==> src/rtl/rca_pipe_pkg.sv <==
// Shared definitions for the pipelined ripple-carry adder/subtractor.
// Defaults, chunk-width helper and the default-sized stage-valid type.
package rca_pipe_pkg;

  localparam int RCA_DEF_WIDTH  = 16;
  localparam int RCA_DEF_STAGES = 4;

  typedef logic [RCA_DEF_STAGES-1:0] stage_valid_t;

  function automatic int chunk_width(input int width, input int stages);
    return width / stages;
  endfunction

endpackage

==> src/rtl/rca_pipe_addsub_chunk.sv <==
// Combinational CW-bit ripple adder built from full-adder cells (module rca_chunk).
// Also exports the carry into its top bit so the final stage can form signed overflow.
module rca_chunk
  import rca_pipe_pkg::*;
#(
  parameter int CW = chunk_width(RCA_DEF_WIDTH, RCA_DEF_STAGES)
) (
  input  logic [CW-1:0] x,
  input  logic [CW-1:0] y,
  input  logic          ci,
  output logic [CW-1:0] sum,
  output logic          co,
  output logic          c_msb_in
);

  logic [CW:0] w_c;

  assign w_c[0] = ci;

  for (genvar gi = 0; gi < CW; gi++) begin : g_fa
    assign sum[gi]    = x[gi] ^ y[gi] ^ w_c[gi];
    assign w_c[gi+1]  = (x[gi] & y[gi]) | (w_c[gi] & (x[gi] ^ y[gi]));
  end

  assign co       = w_c[CW];
  assign c_msb_in = w_c[CW-1];

endmodule

==> src/rtl/rca_pipe_addsub.sv <==
// Pipelined ripple-carry adder/subtractor: one CW-bit chunk per stage, carry registered between stages.
// Optional macro RCA_PIPE_SATURATE_EN replaces an overflowing result with the signed saturation value.
module rca_pipe_addsub
  import rca_pipe_pkg::*;
#(
  parameter int WIDTH  = RCA_DEF_WIDTH,
  parameter int STAGES = RCA_DEF_STAGES
) (
  input  logic             clk,
  input  logic             rst,
  input  logic             in_valid,
  output logic             in_ready,
  input  logic [WIDTH-1:0] a,
  input  logic [WIDTH-1:0] b,
  input  logic             cin,
  input  logic             sub,
  output logic             out_valid,
  input  logic             out_ready,
  output logic [WIDTH-1:0] s,
  output logic             c,
  output logic             ov
);

  localparam int CW = chunk_width(WIDTH, STAGES);

  logic              w_adv;
  logic [WIDTH-1:0]  w_b_eff;
  logic              w_cin_eff;
  logic              w_ov_next;

  // r_as: completed sum chunks in the low bits, not-yet-added bits of a above them
  logic [STAGES-1:0] r_vld;
  logic [STAGES-1:0] r_cy;
  logic [WIDTH-1:0]  r_as [STAGES];
  logic [WIDTH-1:0]  r_bs [STAGES];
  logic              r_ov;

  logic [WIDTH-1:0]  w_src_as  [STAGES];
  logic [WIDTH-1:0]  w_src_bs  [STAGES];
  logic [WIDTH-1:0]  w_as_next [STAGES];
  logic [STAGES-1:0] w_src_ci;
  logic [STAGES-1:0] w_src_vld;
  logic [STAGES-1:0] w_co;
  logic              w_cmsb [STAGES];

  assign w_b_eff   = sub ? ~b : b;
  assign w_cin_eff = sub | cin;
  assign w_adv     = ~r_vld[STAGES-1] | out_ready;

  for (genvar gi = 0; gi < STAGES; gi++) begin : g_stage
    logic [CW-1:0]    w_sum;
    logic [WIDTH-1:0] w_merged;

    if (gi == 0) begin : g_first
      assign w_src_as[gi]  = a;
      assign w_src_bs[gi]  = w_b_eff;
      assign w_src_ci[gi]  = w_cin_eff;
      assign w_src_vld[gi] = in_valid;
    end else begin : g_next
      assign w_src_as[gi]  = r_as[gi-1];
      assign w_src_bs[gi]  = r_bs[gi-1];
      assign w_src_ci[gi]  = r_cy[gi-1];
      assign w_src_vld[gi] = r_vld[gi-1];
    end

    rca_chunk #(.CW(CW)) u_chunk (
      .x        (w_src_as[gi][gi*CW +: CW]),
      .y        (w_src_bs[gi][gi*CW +: CW]),
      .ci       (w_src_ci[gi]),
      .sum      (w_sum),
      .co       (w_co[gi]),
      .c_msb_in (w_cmsb[gi])
    );

    always_comb begin
      w_merged                = w_src_as[gi];
      w_merged[gi*CW +: CW]   = w_sum;
    end

    if (gi == STAGES - 1) begin : g_last
      assign w_ov_next = w_cmsb[gi] ^ w_co[gi];
`ifdef RCA_PIPE_SATURATE_EN
      logic [WIDTH-1:0] w_sat;
      // Bit WIDTH-1 of the source is still the untouched MSB of a at this point
      always_comb begin
        w_sat = w_merged;
        if (w_ov_next) begin
          w_sat = w_src_as[gi][WIDTH-1] ? {1'b1, {(WIDTH-1){1'b0}}}
                                        : {1'b0, {(WIDTH-1){1'b1}}};
        end
      end
      assign w_as_next[gi] = w_sat;
`else
      assign w_as_next[gi] = w_merged;
`endif
    end else begin : g_mid
      assign w_as_next[gi] = w_merged;
    end
  end

  always_ff @(posedge clk) begin
    if (rst) begin
      r_vld <= '0;
      r_cy  <= '0;
      r_ov  <= 1'b0;
      for (int k = 0; k < STAGES; k++) begin
        r_as[k] <= '0;
        r_bs[k] <= '0;
      end
    end else if (w_adv) begin
      r_vld <= w_src_vld;
      r_cy  <= w_co;
      r_ov  <= w_ov_next;
      for (int k = 0; k < STAGES; k++) begin
        r_as[k] <= w_as_next[k];
        r_bs[k] <= w_src_bs[k];
      end
    end
  end

  assign in_ready  = w_adv;
  assign out_valid = r_vld[STAGES-1];
  assign s         = r_as[STAGES-1];
  assign c         = r_cy[STAGES-1];
  assign ov        = r_ov;

endmodule
==> config.mk <==
export PLATFORM = asap7
export DESIGN_NAME = rca_pipe_addsub
export DESIGN_NICKNAME = d
export VERILOG_FILES = /design/src/rtl/rca_pipe_pkg.sv /design/src/rtl/rca_pipe_addsub_chunk.sv /design/src/rtl/rca_pipe_addsub.sv
export SDC_FILE = /design/constraint.sdc
export NUM_CORES = 1
export LEC_CHECK = 0
export BUFFER_PORTS_ARGS = -buffer_cell BUFx3_ASAP7_75t_R
export CORE_UTILIZATION = 35
export CORNER = TC
export DETAILED_ROUTE_END_ITERATION = 10
export GPL_ROUTABILITY_DRIVEN = 0
export PLACE_DENSITY = 0.59
export SLEW_MARGIN = 30
export SYNTH_ARGS = -nofsm -noshare
export SYNTH_HDL_FRONTEND = slang
export SYNTH_SLANG_ARGS = --single-unit
export TNS_END_PERCENT = 1
==> constraint.sdc <==
# times in ps, capacitances in fF
create_clock -name clk -period 388 [get_ports clk]
set_clock_uncertainty 5 [all_clocks]
set_input_delay 38.8 -clock clk [delete_from_list [all_inputs] [get_ports clk]]
set_output_delay 38.8 -clock clk [all_outputs]
set_load 1 [all_outputs]
* After elaboration in Yosys (flattened, before gate mapping)
Memory sizes are Yosys's and may differ from the RTL's.
Cells that the tools add are included.
** Storage, ports and cells
- Latch bits :: 0
- Register bits :: 9
- RAM bits :: 128
- Bits in read-only memories :: 0
- Memories :: 2
- Input port bits :: 38
** Operators by class
- Bitwise operators :: 93
- Multiply operators :: 0
- Add/sub/neg operators :: 0
- Divide/modulo/power cells :: 0
- Shift-type cells :: 0
- Equal/unequal tests :: 0
- Order comparisons :: 0
- Reduce and logical (&&, ||, !) cells :: 0
- Muxes and demuxes :: 14
** Memories
- r_as :: depth 4, width 16, read ports 4, clocked after Yosys merged registers in 0, write ports 4, RTL line rca_pipe_addsub.sv:34 : logic [WIDTH-1:0] r_as [STAGES];
- r_bs :: depth 4, width 16, read ports 3, clocked after Yosys merged registers in 0, write ports 4, RTL line rca_pipe_addsub.sv:35 : logic [WIDTH-1:0] r_bs [STAGES];
** Operator list (number)
- two-way mux 16 bit :: 9
- bitwise XOR 1 bit :: 33
- bitwise AND 1 bit :: 32
- bitwise OR 1 bit :: 26
- inverter 16 bit :: 1
- two-way mux 1 bit :: 5
- inverter 1 bit :: 1

* Longest topological paths before layout
Gate-level depths: netlist (run 1).
- Depth in word-level cells :: 11
- Mapped depth :: 11
- Gate-level depth less buffers :: 10

* Hierarchy
A second synthesis (run 1) with hierarchy kept.
** Unflattened totals
- Cells, all modules :: 476
- Area total of the unflattened synthesis :: 64.910 µm²
** Modules (own cells, without submodules)
- rca_pipe_addsub :: instances 1, area an instance 59.311 µm², cells each 428
- rca_chunk :: instances 4, area an instance 1.400 µm², cells each 12

* Least setup slack after synthesis (run 1)
No wires, ideal clock.
- Path type :: input -> register
- From :: input port sub
- To :: memory r_as[0][3] (netlist name)
- Slack :: 39.3 ps
- Arrival :: 323.6 ps
- Cell stages on the path :: 10
- Library setup time :: 20.1 ps
- Cell sequence :: BUFx3 BUFx3 XOR2x2 FAx1 INVx1 FAx1 INVx1 FAx1 FAx1 OA211x2
** RTL lines
- start, declared :: RTL line rca_pipe_addsub.sv:16 : input logic sub,
- end, declared :: RTL line rca_pipe_addsub.sv:34

==> metrics, run 1 <==
Iter 0 DRT Violations 130; dpl ws 47.9 ps; H-tree depth 3; Final Total Pwr 0.620 mW; period utilization 86.5%; die area 230 um2; largest net degree at the start of global routing 78; # DRC 0; Die Ht 15.2 um; io pins 58; fin cells 594; DP Cell Count 568; port bufs 57; synth unique cells 16; router iterations before antenna repair 4; gr ovfl total 0; #FFs+latches synth 97; Syn Nets 496; class of the worst hold path in -> reg; routed wire length 968 um; M4 WL 62 um; # diodes 0; Mapped Area 60.6 um2; crit path launch type register; max-slew violations 0; average cell area after synthesis 0.137 um2; status finished clean; Final Critical Period 336 ps; fin nets 549; fmax 2980 MHz; Ys Warns 1; antenna viol nets, final 0; clock sinks 97; Clk Latency, worst-skew pair 65 ps; Max IR drop VDD 2320 uV; Core ar. 170 um2; CTS tree done; row count 48; M3 WL 428 um; CTS clock-pin slew for the worst setup and hold paths 28 ps; first-pass GRT wire length 1600 um; Final Hold Vio Count 0; share of cells above drive strength 1 43.4%; cell count after synthesis 442; fin util 40.9%; Layout area overhead 14.8%; Worst Path Arrival 383 ps; commonest non-fill, non-tap cell in the layout DFFHQNx1; Starting Density 35.6%; Post-CTS Resized 0; Critical Path RT 436 ps; WL M2 439 um; Leak 62.3 nW; Die W 15.2 um; unrepaired setup endpoints after global routing false; final setup margin 52.3 ps; Design Area, Final 69.5 um2; drt wl/cell 1.63 um; vias in the first global route 3322; Crit. End Element register; vias per cell 5.97; Setup Crit Path Kind reg -> reg; TNS Setup 0 ps; Worst Tran Pin Value 135 ps; post-detail-place hpwl 681 um; Filler cells 810; Vias 3547; CTS Buffer Depth 2; clock tree root buffer cell BUFx4; CTS Buf Count 9; Placed Area 66.3 um2; GRT Total Usage 5.44%; MaxCap Viol Count 0; Fin Hold WS 9.51 ps; final setup vio count 0; Rel. slew slack 57.9%; most frequent cells in the layout 97 x DFFHQNx1, 87 x OA211x2, 83 x INVx1; sequential share of the synthesized area 46.7%; Worst Path Max Fanout 2; Pwr per Cell Area 8920 nW/um2
[cell type report]
class,instances,area (um2),share of cell area (%)
Clock buffer,13,1.75,2.52
Clock inverter,1,0.0729,0.105
Inverter,85,3.78,5.43
Multi-Input combinational cell,228,25.9,37.3
Sequential cell,97,28.3,40.7
Tap cell,96,2.80,4.03
Timing Repair Buffer,74,6.91,9.94
[worst paths after layout]
check | cells past startpoint | end | startpoint | slack [ps]
max | 10 | r_as[3][15]$_SDFFCE_PN0P_ | r_cy[2]$_SDFFE_PP0P_ | 52
min | 4 | r_bs[0][10]$_SDFFCE_PN0P_ | b[10] | 10
max reg2reg | 10 | r_as[3][15]$_SDFFCE_PN0P_ | r_cy[2]$_SDFFE_PP0P_ | 52
min reg2reg | 1 | r_vld[3]$_SDFFE_PP0P_ | r_vld[2]$_SDFFE_PP0P_ | 50
[critical path, stage by stage, from the launching register on]
cell and delay [ps]:
DFFHQNx1 54, INVx1 16, FAx1 24, INVx1 18
FAx1 24, INVx1 19, FAx1 31, INVx1 21
FAx1 61, NAND2x1 20, OA211x2 30
[sequential cells by signal, indices dropped and copies added, names as in the netlist]
register	count
ov	1
r_as	64
r_bs	24
r_cy	4
r_vld	4
[power breakdown]
part / total (mW) / internal (mW) / switching [mW]
logic: 0.103 / 0.0590 / 0.0443
clock network: 0.180 / 0.0866 / 0.0935
registers: 0.337 / 0.326 / 0.0113
[per-layer routing]
metal	GRT usage (%)	vias to the layer above	part of all wire, %
M1	-	1478	-
M6	0	0	0
M5	2.44	0	3.9
M3	9.66	153	44
M4	1.76	34	6.4
M7	0	-	0
M2	13.0	1882	45
[Yosys cell counts (all sizes together)]
cell    count  area share, %
XNOR2       9            2.4
FA         16            5.4
AO21        4           0.58
NAND2      77             11
DFFHQN     97             47
BUF        32            4.3
AOI21       5           0.96
INV        85            6.2
OA211      87             17
OR2        11            1.6
NOR2        1           0.24
XOR2        8            2.1
OA21       10            1.7
[logic make-up after synthesis]
kind of cell	share of synthesized area, %
adder cells (fa/ha/maj)	5.39
flip-flops	46.7
AND/OR/NAND/NOR	12.9
buffers and inverters	10.5
XOR/XNOR	4.50
AO/OA/AOI/OAI	20.0
[timing repair]
item,CTS,global route
setup buffers,0,0
endpoints found under the setup margin,0,0
hold buffers,10,0
hold endpoints to repair,9,0
No activity file was read; power rests on OpenSTA's default activity.
==> run 2: changes to the inputs <==
--- a/config.mk
+++ b/config.mk
@@ -10,6 +10,7 @@
 export CORNER = TC
 export DETAILED_ROUTE_END_ITERATION = 10
 export GPL_ROUTABILITY_DRIVEN = 0
+export GPL_TIMING_DRIVEN = 0
 export PLACE_DENSITY = 0.59
 export SLEW_MARGIN = 30
 export SYNTH_ARGS = -nofsm -noshare
==> metrics, run 2 (synthesis results as in run 1) <==
drt wl/cell 1.80 um; TNS Setup 0 ps; MaxCap Viol Count 0; Leak 63.1 nW; GRT Total Usage 6.22%; Worst Path Max Fanout 2; routed wire length 1110 um; fmax 2880 MHz; antenna viol nets, final 0; biggest regs r_as (64), r_bs (24); Iter 0 DRT Violations 84; Worst Tran Pin Value 60.9 ps; Clk Latency, worst-skew pair 65 ps; Largest Register r_as; # diodes 0; fin util 41.6%; Core ar. 170 um2; CTS Buffer Depth 2; most frequent cells in the layout 97 x DFFHQNx1, 87 x OA211x2, 84 x INVx1; Final Hold Vio Count 0; router iterations before antenna repair 4; row count 48; max FFs per register 64; first-pass GRT wire length 1770 um; die area 230 um2; Die W 15.2 um; share of cells above drive strength 1 46.0%; Critical Path RT 436 ps; Vias 3760; Final Critical Period 347 ps; H-tree depth 3; commonest non-fill, non-tap cell in the layout DFFHQNx1; delay-heaviest family, CP adder cells; setup bufs post-CTS 0; crit path launch type register; vias in the first global route 3600; class of the worst hold path in -> reg; post-detail-place hpwl 864 um; Die Ht 15.2 um; Rel. slew slack 81.0%; largest net degree at the start of global routing 15; Starting Density 35.6%; Layout area overhead 16.7%; CTS clock-pin slew for the worst setup and hold paths 27 ps; Max IR drop VDD 1980 uV; max-slew violations 0; Worst path slowest cell FAx1; clock tree root buffer cell BUFx4; CP max stage delay 61 ps; WP buf/inv 4; Setup Crit Path Kind reg -> reg; CTS Buf Count 9; unrepaired setup endpoints after global routing false; final setup vio count 0; CTS tree done; fin nets 573; Pwr per Cell Area 8630 nW/um2; critical path, cell by cell INVx1 -> FAx1 -> INVx1 -> FAx1 -> INVx1 -> FAx1 -> INVx1 -> FAx1 -> NAND2x1 -> OA211x2; Crit. End Element register; clock sinks 97; Worst Path Arrival 395 ps; gr ovfl total 0; port bufs 56; status finished clean; # DRC 0; io pins 58; period utilization 89.4%; vias per cell 6.06
==> run 2: changes by cell type in the layout (fill, tap and decap cells not counted), sizes merged <==
| cell | change |
|---|---|
| BUF | +26 |
==> run 2: tightest hold or removal path, stage by stage <==
cell and delay [ps]:
BUFx2 13, BUFx3 15, XNOR2x2 21, AOI21x1 8
==> run 2: worst paths after layout <==
kind | end | slack, ps | cells past startpoint | start
worst max register to register | r_as[3][15]$_SDFFCE_PN0P_ | 41 | 10 | r_bs[0][44]$_SDFFCE_PN0P_
worst min-delay path | r_bs[0][10]$_SDFFCE_PN0P_ | 10 | 4 | b[10]
worst min register to register | r_vld[3]$_SDFFE_PP0P_ | 50 | 1 | r_vld[2]$_SDFFE_PP0P_
worst max-delay path | r_as[3][15]$_SDFFCE_PN0P_ | 41 | 10 | r_bs[0][44]$_SDFFCE_PN0P_
==> run 2: where the power goes <==
group | switching [mW] | internal [mW] | leakage, nW
logic | 0.0462 | 0.0602 | 39.4
registers | 0.0113 | 0.326 | 21.8
clock network | 0.0938 | 0.0727 | 2.00
==> run 2: routing by layer <==
layer / vias to the layer above / wire length, um / track usage (%)
M7: - / 0 / 0
M6: 0 / 0 / 0
M5: 0 / 38 / 2.44
M4: 37 / 75 / 1.93
M3: 159 / 515 / 11.7
M2: 2037 / 484 / 14.5
M1: 1527 / - / -
==> run 2: repair_timing <==
| action | CTS | global route |
|---|---|---|
| endpoints found under the hold margin | 9 | 0 |
| resized for setup | 0 | 0 |
| hold buffers | 10 | 0 |
==> run 2: through the flow <==
step	area, um2	setup WS (ps)	hold WS [ps]	power, mW	instances
after CTS	70.7	37.5	7.06	0.613	620
after detailed placement	68.3	18.5	51.3	0.455	594
after global routing	70.7	24.3	4.82	0.628	620
after global placement	68.3	20.3	52.0	0.454	594
after floorplan	60.6	39.3	28.5	0.430	442
final	70.7	41.2	9.70	0.610	620
==> run 2: final cells by class <==
class | instances | area, um2
flip-flops and latches | 97 | 28.3
fillers | 861 | 99.4
inverters | 85 | 3.75
multi-input cells | 228 | 25.9
plain buffers | 32 | 2.61
clock buffers | 15 | 1.62
clock inverters | 1 | 0.0729
repair buffers | 66 | 5.63
well taps | 96 | 2.80
